**src/rtl/room_dir_input_cond.sv**
```systemverilog
// Direction-button conditioner for the room-navigation FSM.
// Synchronises and debounces four raw buttons, then turns a single clean press
// into exactly one one-hot move pulse; simultaneous presses raise a conflict
// pulse instead, and nothing new is accepted until every button is released.
module room_dir_input_cond #(
  parameter int DEBOUNCE_CYCLES = 4
) (
  input  logic clk,
  input  logic reset,
  input  logic btn_n,
  input  logic btn_s,
  input  logic btn_e,
  input  logic btn_w,
  output logic n,
  output logic s,
  output logic e,
  output logic w,
  output logic busy,
  output logic conflict
);

  localparam int CNT_W = (DEBOUNCE_CYCLES < 1) ? 1 : $clog2(DEBOUNCE_CYCLES + 1);
  localparam logic [CNT_W-1:0] CNT_LAST = CNT_W'(DEBOUNCE_CYCLES - 1);

  typedef enum logic [1:0] {
    IDLE,
    EMIT,
    WAIT_REL
  } state_t;

  // Bit order everywhere: [0]=north, [1]=south, [2]=east, [3]=west.
  logic [3:0]       btn;
  logic [3:0]       sync1;
  logic [3:0]       sync2;
  logic [3:0]       db;
  logic [3:0]       db_q;
  logic [3:0]       press;
  logic [CNT_W-1:0] cnt [4];

  state_t     state;
  state_t     state_next;
  logic [3:0] dir;
  logic [3:0] dir_next;
  logic       conflict_q;
  logic       conflict_next;
  logic       press_one;
  logic       press_multi;

  assign btn = {btn_w, btn_e, btn_s, btn_n};

  // Two-flop synchroniser per button.
  always_ff @(posedge clk or negedge reset) begin
    if (!reset) begin
      sync1 <= '0;
      sync2 <= '0;
    end else begin
      sync1 <= btn;
      sync2 <= sync1;
    end
  end

  // Debounce: the level only follows sync2 after DEBOUNCE_CYCLES consecutive mismatching edges.
  always_ff @(posedge clk or negedge reset) begin
    if (!reset) begin
      db <= '0;
      for (int unsigned i = 0; i < 4; i++) begin
        cnt[i] <= '0;
      end
    end else begin
      for (int unsigned i = 0; i < 4; i++) begin
        if (sync2[i] != db[i]) begin
          if (cnt[i] == CNT_LAST) begin
            db[i]  <= sync2[i];
            cnt[i] <= '0;
          end else begin
            cnt[i] <= cnt[i] + CNT_W'(1);
          end
        end else begin
          cnt[i] <= '0;
        end
      end
    end
  end

  // Delayed debounced level for rising-edge detection.
  always_ff @(posedge clk or negedge reset) begin
    if (!reset) begin
      db_q <= '0;
    end else begin
      db_q <= db;
    end
  end

  // Press classification: none, exactly one, or a multi-button combination.
  always_comb begin
    press       = db & ~db_q;
    press_one   = $onehot(press);
    press_multi = (press != '0) && !$onehot(press);
  end

  // FSM state register, latched direction and registered conflict flag.
  always_ff @(posedge clk or negedge reset) begin
    if (!reset) begin
      state      <= IDLE;
      dir        <= '0;
      conflict_q <= 1'b0;
    end else begin
      state      <= state_next;
      dir        <= dir_next;
      conflict_q <= conflict_next;
    end
  end

  // Next-state logic; presses outside IDLE are dropped rather than queued.
  always_comb begin
    state_next    = state;
    dir_next      = dir;
    conflict_next = 1'b0;
    case (state)
      IDLE: begin
        if (press_one) begin
          dir_next   = press;
          state_next = EMIT;
        end else if (press_multi) begin
          conflict_next = 1'b1;
          state_next    = WAIT_REL;
        end
      end
      EMIT: begin
        state_next = WAIT_REL;
      end
      WAIT_REL: begin
        if (db == '0) begin
          state_next = IDLE;
        end
      end
      default: begin
        state_next = IDLE;
      end
    endcase
  end

  // Outputs decoded from flops only; dir is one-hot so moves stay exclusive.
  always_comb begin
    n        = (state == EMIT) && dir[0];
    s        = (state == EMIT) && dir[1];
    e        = (state == EMIT) && dir[2];
    w        = (state == EMIT) && dir[3];
    busy     = (state != IDLE);
    conflict = conflict_q;
  end

endmodule

```
**config.mk**
```make
export PLATFORM = asap7
export DESIGN_NAME = room_dir_input_cond
export DESIGN_NICKNAME = d
export VERILOG_FILES = /design/src/rtl/room_dir_input_cond.sv
export SDC_FILE = /design/constraint.sdc
export NUM_CORES = 1
export LEC_CHECK = 0
export BUFFER_PORTS_ARGS = -buffer_cell BUFx2_ASAP7_75t_R
export CORE_AREA = 1 1 9.7 9.9
export CORNER = WC
export DETAILED_ROUTE_END_ITERATION = 10
export DIE_AREA = 0 0 10.7 10.9
export PLACE_DENSITY = 0.57
export SLEW_MARGIN = 15
export SYNTH_ARGS = -nofsm -noshare
export SYNTH_HDL_FRONTEND = slang
export SYNTH_SLANG_ARGS = --single-unit
```
**constraint.sdc**
```tcl
# times in ps, capacitances in fF
create_clock -name clk -period 510 [get_ports clk]
set_input_delay 0 -clock clk [delete_from_list [all_inputs] [get_ports clk]]
set_output_delay 0 -clock clk [all_outputs]
set_load 1 [all_outputs]
```
======== Yosys cells after proc, flatten, opt, wreduce, memory -nomap -nowiden ========
Index checks and enable logic that the tools add are counted.
word-level totals
  bits in registers ....................... 35
  input port bits ......................... 6
operators by class
  add/sub/neg operators ................... 7
  equal/unequal tests ..................... 13
  multiplexer cells ....................... 15
  bitwise gates (word level) .............. 2
  reduce and logical (&&, ||, !) cells .... 16
operator list
  kind                                                             number
  3-bit two-way mux                                                8
  3-bit by 1-bit adder with 3-bit output, second input constant    4
  3-bit by 2-bit == test with 1-bit output, second input constant  4
  2-bit AND reduction                                              6
  2-bit two-way mux                                                3
  2-bit case mux with 3 select lines                               1
  1-bit logical AND                                                5
  1-bit by 1-bit adder with 2-bit output                           2
  4-bit AND                                                        1
  4-bit logical NOT                                                1
  1-bit inequality test                                            4
  4-bit NOT                                                        1
  4-bit nonzero test                                               1
  2-bit by 2-bit adder with 3-bit output                           1
  3-bit by 1-bit == test with 1-bit output, second input constant  1
  1-bit two-way mux                                                3
  3-bit inequality test, second input constant                     1
  2-bit by 1-bit == test with 1-bit output, second input constant  1
  2-bit == test, second input constant                             1
  2-bit logical NOT                                                1
  2-bit inequality test, second input constant                     1
  2-bit nonzero test                                               1
  1-bit logical NOT                                                1

======== Depth between registers and ports, before layout ========
Gate-level depths: netlist (run 1).
  depth after elaboration ................. 10
  gate-level depth with buffers ........... 5
  mapped depth without buffers ............ 5

======== Worst setup path before layout (run 1) ========
No wires, ideal clock.
  path kind ............................... reg2reg
  start ................................... reg db[1]
  end ..................................... reg dir[0]
  setup time .............................. 38.7 ps
  arrival ................................. 314.3 ps
  required time ........................... 471.3 ps
  slack ................................... 157.0 ps
  stages on the path, launching flop included .. 6
  buffers on the path ..................... 0
  clock period less this slack ............ 353.0 ps
  cells stage by stage .................... DFFASRHQNx1 > INVx4 > AO22x2 > OR4x2 > AO21x1 > OAI21x1
between the ends
  word-level cells in the longest chain between the ends .. 5
RTL lines
  item                                                          RTL line  text
  from (decl)                                                   35        logic [3:0] db;
  from (signal, indexed assignment)                             73        db[i] <= sync2[i];
  4-bit AND                                                     96        press = db & ~db_q;
  1-bit by 1-bit adder with 2-bit output (implied by the code)  97        press_one = $onehot(press);
  2-bit by 2-bit adder with 3-bit output (implied by the code)  97
  3-bit by 1-bit == test with 1-bit output                      97
  2-bit AND reduction (no line)                                 -
  to (signal assigned)                                          109       dir <= dir_next;
  to (decl)                                                     42        logic [3:0] dir;
No other way between the ends.
A chain may end at the register's enable or synchronous reset.

======== Worst setup path after layout (run 1) ========
  start ................................... reg db[0]
  end ..................................... reg dir[2]
The elaborated chain is that of the path after synthesis.

==> results.rst, run 1 <==
.. list-table::
   :header-rows: 1

   * - Metric
     - Value
   * - M4 Wirelength
     - 25 um
   * - Cell with the most instances after synthesis
     - DFFASRHQNx1_ASAP7_75t_R
   * - Source of the worst register-to-register timing path
     - db[0]
   * - Setup total negative slack
     - 0 ps
   * - FF-to-FF setup slack
     - 131 ps
   * - Maximum operating frequency
     - 2640 MHz
   * - Number of setup violations in the final report
     - 0
   * - Final weighted congestion of routability-driven global placement
     - 0.504
   * - Internal Dissipation
     - 145 uW
   * - Number of primary I/O pins
     - 12
   * - Max Root-Sink Buffers
     - 2
   * - Pre-CTS worst setup slack
     - 141 ps
   * - Cell types occupying the most area after synthesis
     - DFFASRHQNx1_ASAP7_75t_R, XOR2x2_ASAP7_75t_R, NOR2x1_ASAP7_75t_R
   * - Minimum clock period
     - 379 ps
   * - Area added between synthesis and finish
     - 27.6%
   * - Number of synthesized register bits
     - 35
   * - Detailed-placement wirelength estimate
     - 203 um
   * - Via count of the first global-routing pass
     - 1168
   * - Synthesis Warnings
     - 1
   * - Cts bufs inserted
     - 5
   * - Wire length of the first global-routing pass
     - 504 um
   * - Number of vias per cell after detailed routing
     - 4.89
   * - Top flip-flop cell by instance count after synthesis
     - DFFASRHQNx1_ASAP7_75t_R
   * - Clock share of power
     - 0.185
   * - Core area
     - 74.6 um2
   * - DRC viols
     - 0
   * - Routed via count
     - 1247
   * - Vertical die dimension
     - 10.9 um
   * - Average detailed-routed wire length per instance
     - 1.16 um
   * - Avg Synthesized Cell Area
     - 0.175 um2
   * - Die area
     - 117 um2
   * - Number of DRC markers after the initial detailed-route iteration
     - 47
   * - Starting density of the core
     - 0.291
   * - Slew at the pin closest to its max-slew limit
     - 232 ps
   * - Clock tree from TritonCTS
     - built
   * - Number of buffers added on ports
     - 11
   * - Element type at the critical path start
     - flop
   * - Final wirelength
     - 296 um
   * - Maximum vdd drop
     - 1900 uV
   * - Net count reported at finish
     - 196
   * - M3 wire len
     - 145 um
   * - Fraction of the yosys area taken by sequential cells
     - 0.610
   * - Sw power
     - 76.3 uW
   * - Number of max-cap violations
     - 0
   * - 1st-pass router iterations
     - 2
   * - Largest net degree at the start of global routing
     - 36
   * - Top-area cell type share of the netlist area
     - 0.610
   * - Post-synthesis async set-or-reset flop share
     - 1.00
   * - Register clock-pin slew on the reported worst setup and hold paths
     - 53 ps
   * - Clock latency on the worst-skew pair
     - 77 ps
   * - Class of the most critical hold timing path
     - in2async
   * - Power share of the sequential group
     - 0.466
   * - Final global-route overflow total
     - 0
   * - Post-synthesis cell type count
     - 24
   * - Row count
     - 32
   * - Wire length on M2
     - 118 um
   * - Destination of the critical timing path
     - dir[2]
   * - Most used standard cells in the synthesized netlist
     - DFFASRHQNx1_ASAP7_75t_R, INVx1_ASAP7_75t_R, NOR2x1_ASAP7_75t_R
   * - CP Launch Point
     - db[0]
   * - Worst slew margin
     - 0.276
   * - Critical Path End Type
     - flop
   * - Crit path arrival time
     - 425 ps
   * - Clock tree sinks
     - 35
   * - Final setup slack of the worst path
     - 131 ps
   * - Most area-hungry cell type in the Yosys netlist
     - DFFASRHQNx1_ASAP7_75t_R
   * - CP max FO
     - 5
   * - Leakage power total
     - 0.232 uW
   * - Number of slew-limit violations in the final report
     - 0
   * - Final period util
     - 0.742
   * - Pwr/cell area
     - 8000 nW/um2
   * - Post-Synthesis Cell Area
     - 21.7 um2
   * - All-Layer GR Usage
     - 0.0336
   * - Switching portion of total power
     - 0.344
   * - Cell count after synthesis
     - 124
   * - End of the worst register-to-register path
     - dir[2]
   * - Count of final hold-check violations
     - 0
   * - Die X-Extent
     - 10.7 um
   * - Proportion of layout cells with a drive suffix above 1
     - 0.372
   * - Tot Pwr
     - 222 uW
   * - Cell chosen for the clock root
     - BUFx2_ASAP7_75t_R
   * - Post-route clock skew
     - 9.09 ps
   * - Worst Reg2Reg Path Length in Cells
     - 5
   * - Startpoint-to-endpoint class of the critical path
     - reg2reg
   * - Antenna diode count
     - 0
   * - Post-layout util
     - 0.371
   * - Status
     - finished, final reports clean
   * - Critical Path RT
     - 556 ps
   * - Maximum level of the CTS H-tree
     - 2
   * - Power share of the combinational group
     - 0.349
   * - Unrepaired setup endpoints after global routing
     - false
   * - Antenna Nets Post-Route
     - 0
-- layout make-up --
cell class / count / area [um2]
Fill cell: 355 / 46.9
Tie cell: 35 / 1.53
Clock inverter: 1 / 0.0729
Inverter: 18 / 0.948
Clock buffer: 7 / 0.744
Timing Repair Buffer: 29 / 2.11
Multi-Input combinational cell: 66 / 7.19
Sequential cell: 35 / 13.3
Tap cell: 64 / 1.87
-- cells in the final DEF (no fill, tap or decap), drive strengths merged, types with 5 or more instances in the layout --
master     instances
BUF               36
DFFASRHQN         35
TIEHI             35
INV               19
NOR2               9
XOR2               8
AND2               8
NAND2              7
AO21               5
-- through the flow --
step / std cells / area (um2) / hold slack [ps]
after floorplan: 158 / 23.2 / -28.2
after global placement: 229 / 25.6 / 6.74
after detailed placement: 229 / 25.6 / 6.89
after CTS: 255 / 27.7 / 7.90
after global routing: 255 / 27.7 / 7.95
final: 255 / 27.7 / 5.34
-- sequential cells by signal, indices dropped and copies added, names as in the netlist --
| register | count |
|---|---|
| cnt | 12 |
| conflict | 1 |
| db | 4 |
| db_q | 4 |
| dir | 4 |
| state | 2 |
| sync1 | 4 |
| sync2 | 4 |
-- kinds of logic after synthesis --
kind of cell              after synthesis  synth area share
AOI/OAI and AO/OA                      22             0.116
xor gates and xnor gates                8            0.0590
buffers and inverters                  22            0.0570
DFF                                    35             0.610
other                                   1           0.00201
and+or+nand+nor                        36             0.156
-- worst max-delay path: stages, from the launching register on --
cell and delay [ps]:
DFFASRHQNx1_ASAP7_75t_R 131, INVx4_ASAP7_75t_R 29, AO22x2_ASAP7_75t_R 45, OR4x2_ASAP7_75t_R 85, AO21x1_ASAP7_75t_R 43, OAI21x1_ASAP7_75t_R 13
-- worst min-delay path by stage --
| stage | from | endpoint | cells past startpoint | slack, ps |
|---|---|---|---|---|
| floorplan | reset | cnt[0] | 0 | -28 |
| global placement | btn_n | sync1[0] | 1 | 7 |
| detailed placement | btn_n | sync1[0] | 1 | 7 |
| CTS | reset | sync2[2] | 3 | 8 |
| global route | reset | cnt[9] | 3 | 8 |
| finish | reset | cnt[9] | 3 | 5 |
-- power groups by stage --
stage                     clock [uW]  sequential, uW  combinational, uW
after global routing            43.7             105               81.8
after CTS                       42.1             103               78.0
after floorplan                    0             103               67.3
final                           41.0             103               77.4
after global placement             0             105               75.4
after detailed placement           0             105               75.8
-- timing repair --
action,in CTS,in global routing
endpoints found under the hold margin,39,0
hold buffers,18,0
setup buffers,0,0
resized for setup,0,0
-- metal layers --
metal | GRT usage | vias up | part of all wire
M7 | 0 | - | 0
M6 | 0 | 0 | 0
M5 | 0.0113 | 0 | 0.020
M4 | 0.0191 | 9 | 0.084
M3 | 0.0629 | 44 | 0.49
M2 | 0.0726 | 703 | 0.40
M1 | - | 491 | -
Note: power is estimated with default switching activity, not from simulation.
==> run 2, diff against run 1 <==
Settings changed: ABC_AREA set to 1, CORE_AREA 1 1 9.7 9.9 to 1 1 9.8 10, DIE_AREA 0 0 10.7 10.9 to 0 0 10.8 11, PLACE_DENSITY 0.57 to 0.58.
Clock period 510 ps to 330 ps, I/O delays scaled along.
==> run 2 against run 1 <==
Net effect:
- register-to-register slack worse by 140 ps
- via count is 11% higher
- wire length is 9.1% higher
- clock-buffer cell count is 1 lower
- the run now ends with negative setup slack unresolved
- highest routed layer unchanged
==> results.rst, run 2 <==
.. list-table::
   :header-rows: 1

   * - Metric
     - Value
   * - Unrepaired setup endpoints after global routing
     - true
   * - Area occupied by multi-input gates
     - 7.60 um2
   * - Internal Dissipation
     - 230 uW
   * - Proportion of layout cells with a drive suffix above 1
     - 0.370
   * - Number of buffers added on ports
     - 11
   * - Clock tree sinks
     - 35
   * - Final global-route overflow total
     - 0
   * - Most area-hungry cell type in the Yosys netlist
     - DFFASRHQNx1_ASAP7_75t_R
   * - Element type at the critical path start
     - flop
   * - Critical Path End Type
     - flop
   * - Clock tree from TritonCTS
     - built
   * - Post-synthesis cell type count
     - 21
   * - Wire length on M2
     - 126 um
   * - All-Layer GR Usage
     - 0.0372
   * - Area fraction in and, or, nand and nor cells after synthesis
     - 0.249
   * - Top flip-flop cell by instance count after synthesis
     - DFFASRHQNx1_ASAP7_75t_R
   * - Violations in the final reports
     - negative setup slack
   * - Most common cell after layout, fill and taps aside
     - BUFx2_ASAP7_75t_R
   * - Power share of the sequential group
     - 0.378
   * - Top-area cell type share of the netlist area
     - 0.592
   * - M4 Wirelength
     - 19 um
   * - Final setup slack of the worst path
     - -8.49 ps
   * - Routed via count
     - 1390
   * - Fraction of the yosys area taken by sequential cells
     - 0.592
   * - Maximum level of the CTS H-tree
     - 2
   * - End of the worst register-to-register path
     - dir[1]
   * - Slew at the pin closest to its max-slew limit
     - 224 ps
   * - Cts bufs inserted
     - 5
   * - Cell-by-cell listing of the critical path
     - INVx6 -> NAND2x2 -> NOR2x1 -> NOR2x2 -> OAI21x1 -> NOR2x2 -> OAI21x1
   * - Cell area after placement
     - 27.7 um2
   * - DRC viols
     - 0
   * - Startpoint-to-endpoint class of the critical path
     - reg2reg
   * - Core area
     - 77.9 um2
   * - Cell class contributing the biggest share of worst-path delay
     - flip-flops
   * - GR M3 Demand/Resource
     - 0.0740
   * - Die X-Extent
     - 10.8 um
   * - Number of max-cap violations
     - 0
   * - Worst Reg2Reg Path Length in Cells
     - 7
   * - Maximum operating frequency
     - 2950 MHz
   * - Cell types occupying the most area after synthesis
     - DFFASRHQNx1_ASAP7_75t_R, AND3x1_ASAP7_75t_R, INVx1_ASAP7_75t_R
   * - Worst slew margin
     - 0.299
   * - M3 wire len
     - 167 um
   * - Vertical die dimension
     - 11 um
   * - Crit path arrival time
     - 386 ps
   * - Pwr/cell area
     - 12800 nW/um2
   * - Buffers and inverters on the worst path
     - 1
   * - Setup total negative slack
     - -21.4 ps
   * - Antenna diode count
     - 0
   * - Area added between synthesis and finish
     - 34.2%
   * - Number of synthesized register bits
     - 35
   * - Post-synthesis async set-or-reset flop share
     - 1.00
   * - Maximum vdd drop
     - 2390 uV
   * - Number of DRC markers after the initial detailed-route iteration
     - 27
   * - Register clock-pin slew on the reported worst setup and hold paths
     - 53 ps
   * - Clock share of power
     - 0.129
   * - Count of final hold-check violations
     - 0
   * - Slowest cell on the critical path
     - DFFASRHQNx1_ASAP7_75t_R
   * - Synthesis Warnings
     - 1
   * - Xor-xnor portion of the synthesized cell area
     - 0.0286
   * - Number of flip-flops under the largest register name
     - 12
   * - Class of the most critical hold timing path
     - in2async
   * - Combinational family with the most area after synthesis
     - simple AND/OR/NAND/NOR gates
   * - Most flops, register
     - cnt
   * - CP peak stage delay
     - 125 ps
   * - Net count reported at finish
     - 235
   * - Starting density of the core
     - 0.287
   * - Number of primary I/O pins
     - 12
   * - Number of slew-limit violations in the final report
     - 0
   * - Antenna Nets Post-Route
     - 0
   * - Post-Synthesis Cell Area
     - 22.4 um2
   * - Number of vias per cell after detailed routing
     - 4.70
   * - FF-to-FF setup slack
     - -8 ps
   * - Largest net degree at the start of global routing
     - 36
   * - Clock latency on the worst-skew pair
     - 77 ps
   * - Detailed-placement wirelength estimate
     - 233 um
   * - Sw power
     - 156 uW
   * - Final weighted congestion of routability-driven global placement
     - 0.524
   * - Cell count after synthesis
     - 139
   * - Average detailed-routed wire length per instance
     - 1.09 um
   * - Via count of the first global-routing pass
     - 1327
   * - Tot Pwr
     - 386 uW
   * - Global-route track usage on M4
     - 0.0172
   * - Cell with the most instances after synthesis
     - DFFASRHQNx1_ASAP7_75t_R
   * - Compound-cell area share of the yosys netlist
     - 0.0612
   * - Power share of the combinational group
     - 0.493
   * - Max Root-Sink Buffers
     - 2
   * - 1st-pass router iterations
     - 3
   * - Critical Path RT
     - 378 ps
   * - Final wirelength
     - 323 um
   * - Routing usage on M2
     - 0.0769
   * - Wire length of the first global-routing pass
     - 560 um
   * - Post-route clock skew
     - 8.30 ps
   * - Adder-cell share of the synthesized area
     - 0
   * - Number of setup violations in the final report
     - 5
   * - Switching portion of total power
     - 0.403
   * - Sequential cell area
     - 13.3 um2
   * - Global route hottest layer
     - M2
   * - Row count
     - 33
   * - Leakage power total
     - 0.251 uW
   * - Filler instances
     - 412
   * - Top library cells by usage in the layout, fill and taps aside
     - BUFx2_ASAP7_75t_R, DFFASRHQNx1_ASAP7_75t_R, TIEHIx1_ASAP7_75t_R
   * - Status
     - complete, but fails checks
   * - Cell chosen for the clock root
     - BUFx2_ASAP7_75t_R
   * - Minimum clock period
     - 338 ps
   * - Avg Synthesized Cell Area
     - 0.161 um2
   * - CP max FO
     - 4
   * - Final std cell area, no fill
     - 30.1 um2
   * - Most used standard cells in the synthesized netlist
     - DFFASRHQNx1_ASAP7_75t_R, INVx1_ASAP7_75t_R, AND3x1_ASAP7_75t_R, NOR2x1_ASAP7_75t_R, NAND2x1_ASAP7_75t_R
   * - Source of the worst register-to-register timing path
     - db[2]
   * - Final period util
     - 1.03
   * - Die area
     - 119 um2
run 2: cell count changes in the layout (fill, tap and decap cells not counted), moves of 4 or more:
cell and change:
NAND2x1_ASAP7_75t_R +5, INVx1_ASAP7_75t_R +9, AND3x1_ASAP7_75t_R +13, NOR2x1_ASAP7_75t_R +4, OA211x2_ASAP7_75t_R -4, AND2x2_ASAP7_75t_R -4, BUFx2_ASAP7_75t_R +17, XOR2x2_ASAP7_75t_R -4
NAND2x2_ASAP7_75t_R +5, BUFx3_ASAP7_75t_R +4
run 2: worst reg2reg max path, stage by stage (launching register included):
cell and delay, ps:
DFFASRHQNx1_ASAP7_75t_R 125, INVx6_ASAP7_75t_R 22, NAND2x2_ASAP7_75t_R 22, NOR2x1_ASAP7_75t_R 29, NOR2x2_ASAP7_75t_R 21, OAI21x1_ASAP7_75t_R 41
NOR2x2_ASAP7_75t_R 31, OAI21x1_ASAP7_75t_R 21
run 2: timing repair:
item                                    in CTS  in global routing
pin swaps                                    1                  1
hold buffers                                18                  0
endpoints found under the hold margin       39                  0
endpoints found under the setup margin      11                  9
setup buffers                                4                  2
gates cloned                                 0                  0
resized for setup                            3                  2
run 2: through the flow:
| stage | instances | hold slack, ps | setup slack, ps | util |
|---|---|---|---|---|
| finish | 296 | 4.43 | -8.49 | 0.386 |
| global route | 296 | 10.1 | -23.6 | 0.386 |
| CTS | 294 | 6.21 | -10.1 | 0.383 |
| detailed placement | 264 | 6.93 | -6.17 | 0.355 |
| global placement | 264 | 6.73 | -1.24 | 0.355 |
| floorplan | 173 | -28.2 | -8.62 | - |
run 2: power groups by stage:
stage,clock (uW),combinational [uW],sequential (uW)
floorplan,0,130,152
global placement,0,176,148
CTS,51.4,188,146
finish,49.7,190,146
global route,54.1,202,148
detailed placement,0,178,149
run 2: cell families (layout without fill, tap and decap cells):
logic type,count (synthesis),after routing
DFF,35,35
buffers and inverters,30,87
and+or+nand+nor,56,56
other,1,35
AOI/OAI and AO/OA,13,13
xor gates and xnor gates,4,4
run 2: worst max-delay path by stage:
stage	from	end	cells after the start
floorplan	db[2]	dir[0]	7
global placement	db[2]	dir[1]	7
detailed placement	db[2]	dir[1]	7
CTS	db[2]	dir[1]	7
global route	db[2]	dir[1]	7
finish	db[2]	dir[1]	7
run 2: layout make-up:
type / count / area share
clock inverter: 2 / 0.00485
timing repair buffer: 49 / 0.121
inverter: 30 / 0.0509
tap: 66 / 0.0640
multi-input combinational: 73 / 0.253
sequential: 35 / 0.441
clock buffer: 6 / 0.0145
tie: 35 / 0.0509
run 2: layer usage:
| layer | up-vias | part of all wire |
|---|---|---|
| M7 | - | 0 |
| M6 | 0 | 0 |
| M5 | 0 | 0.028 |
| M4 | 10 | 0.059 |
| M3 | 41 | 0.52 |
| M2 | 770 | 0.39 |
| M1 | 569 | - |
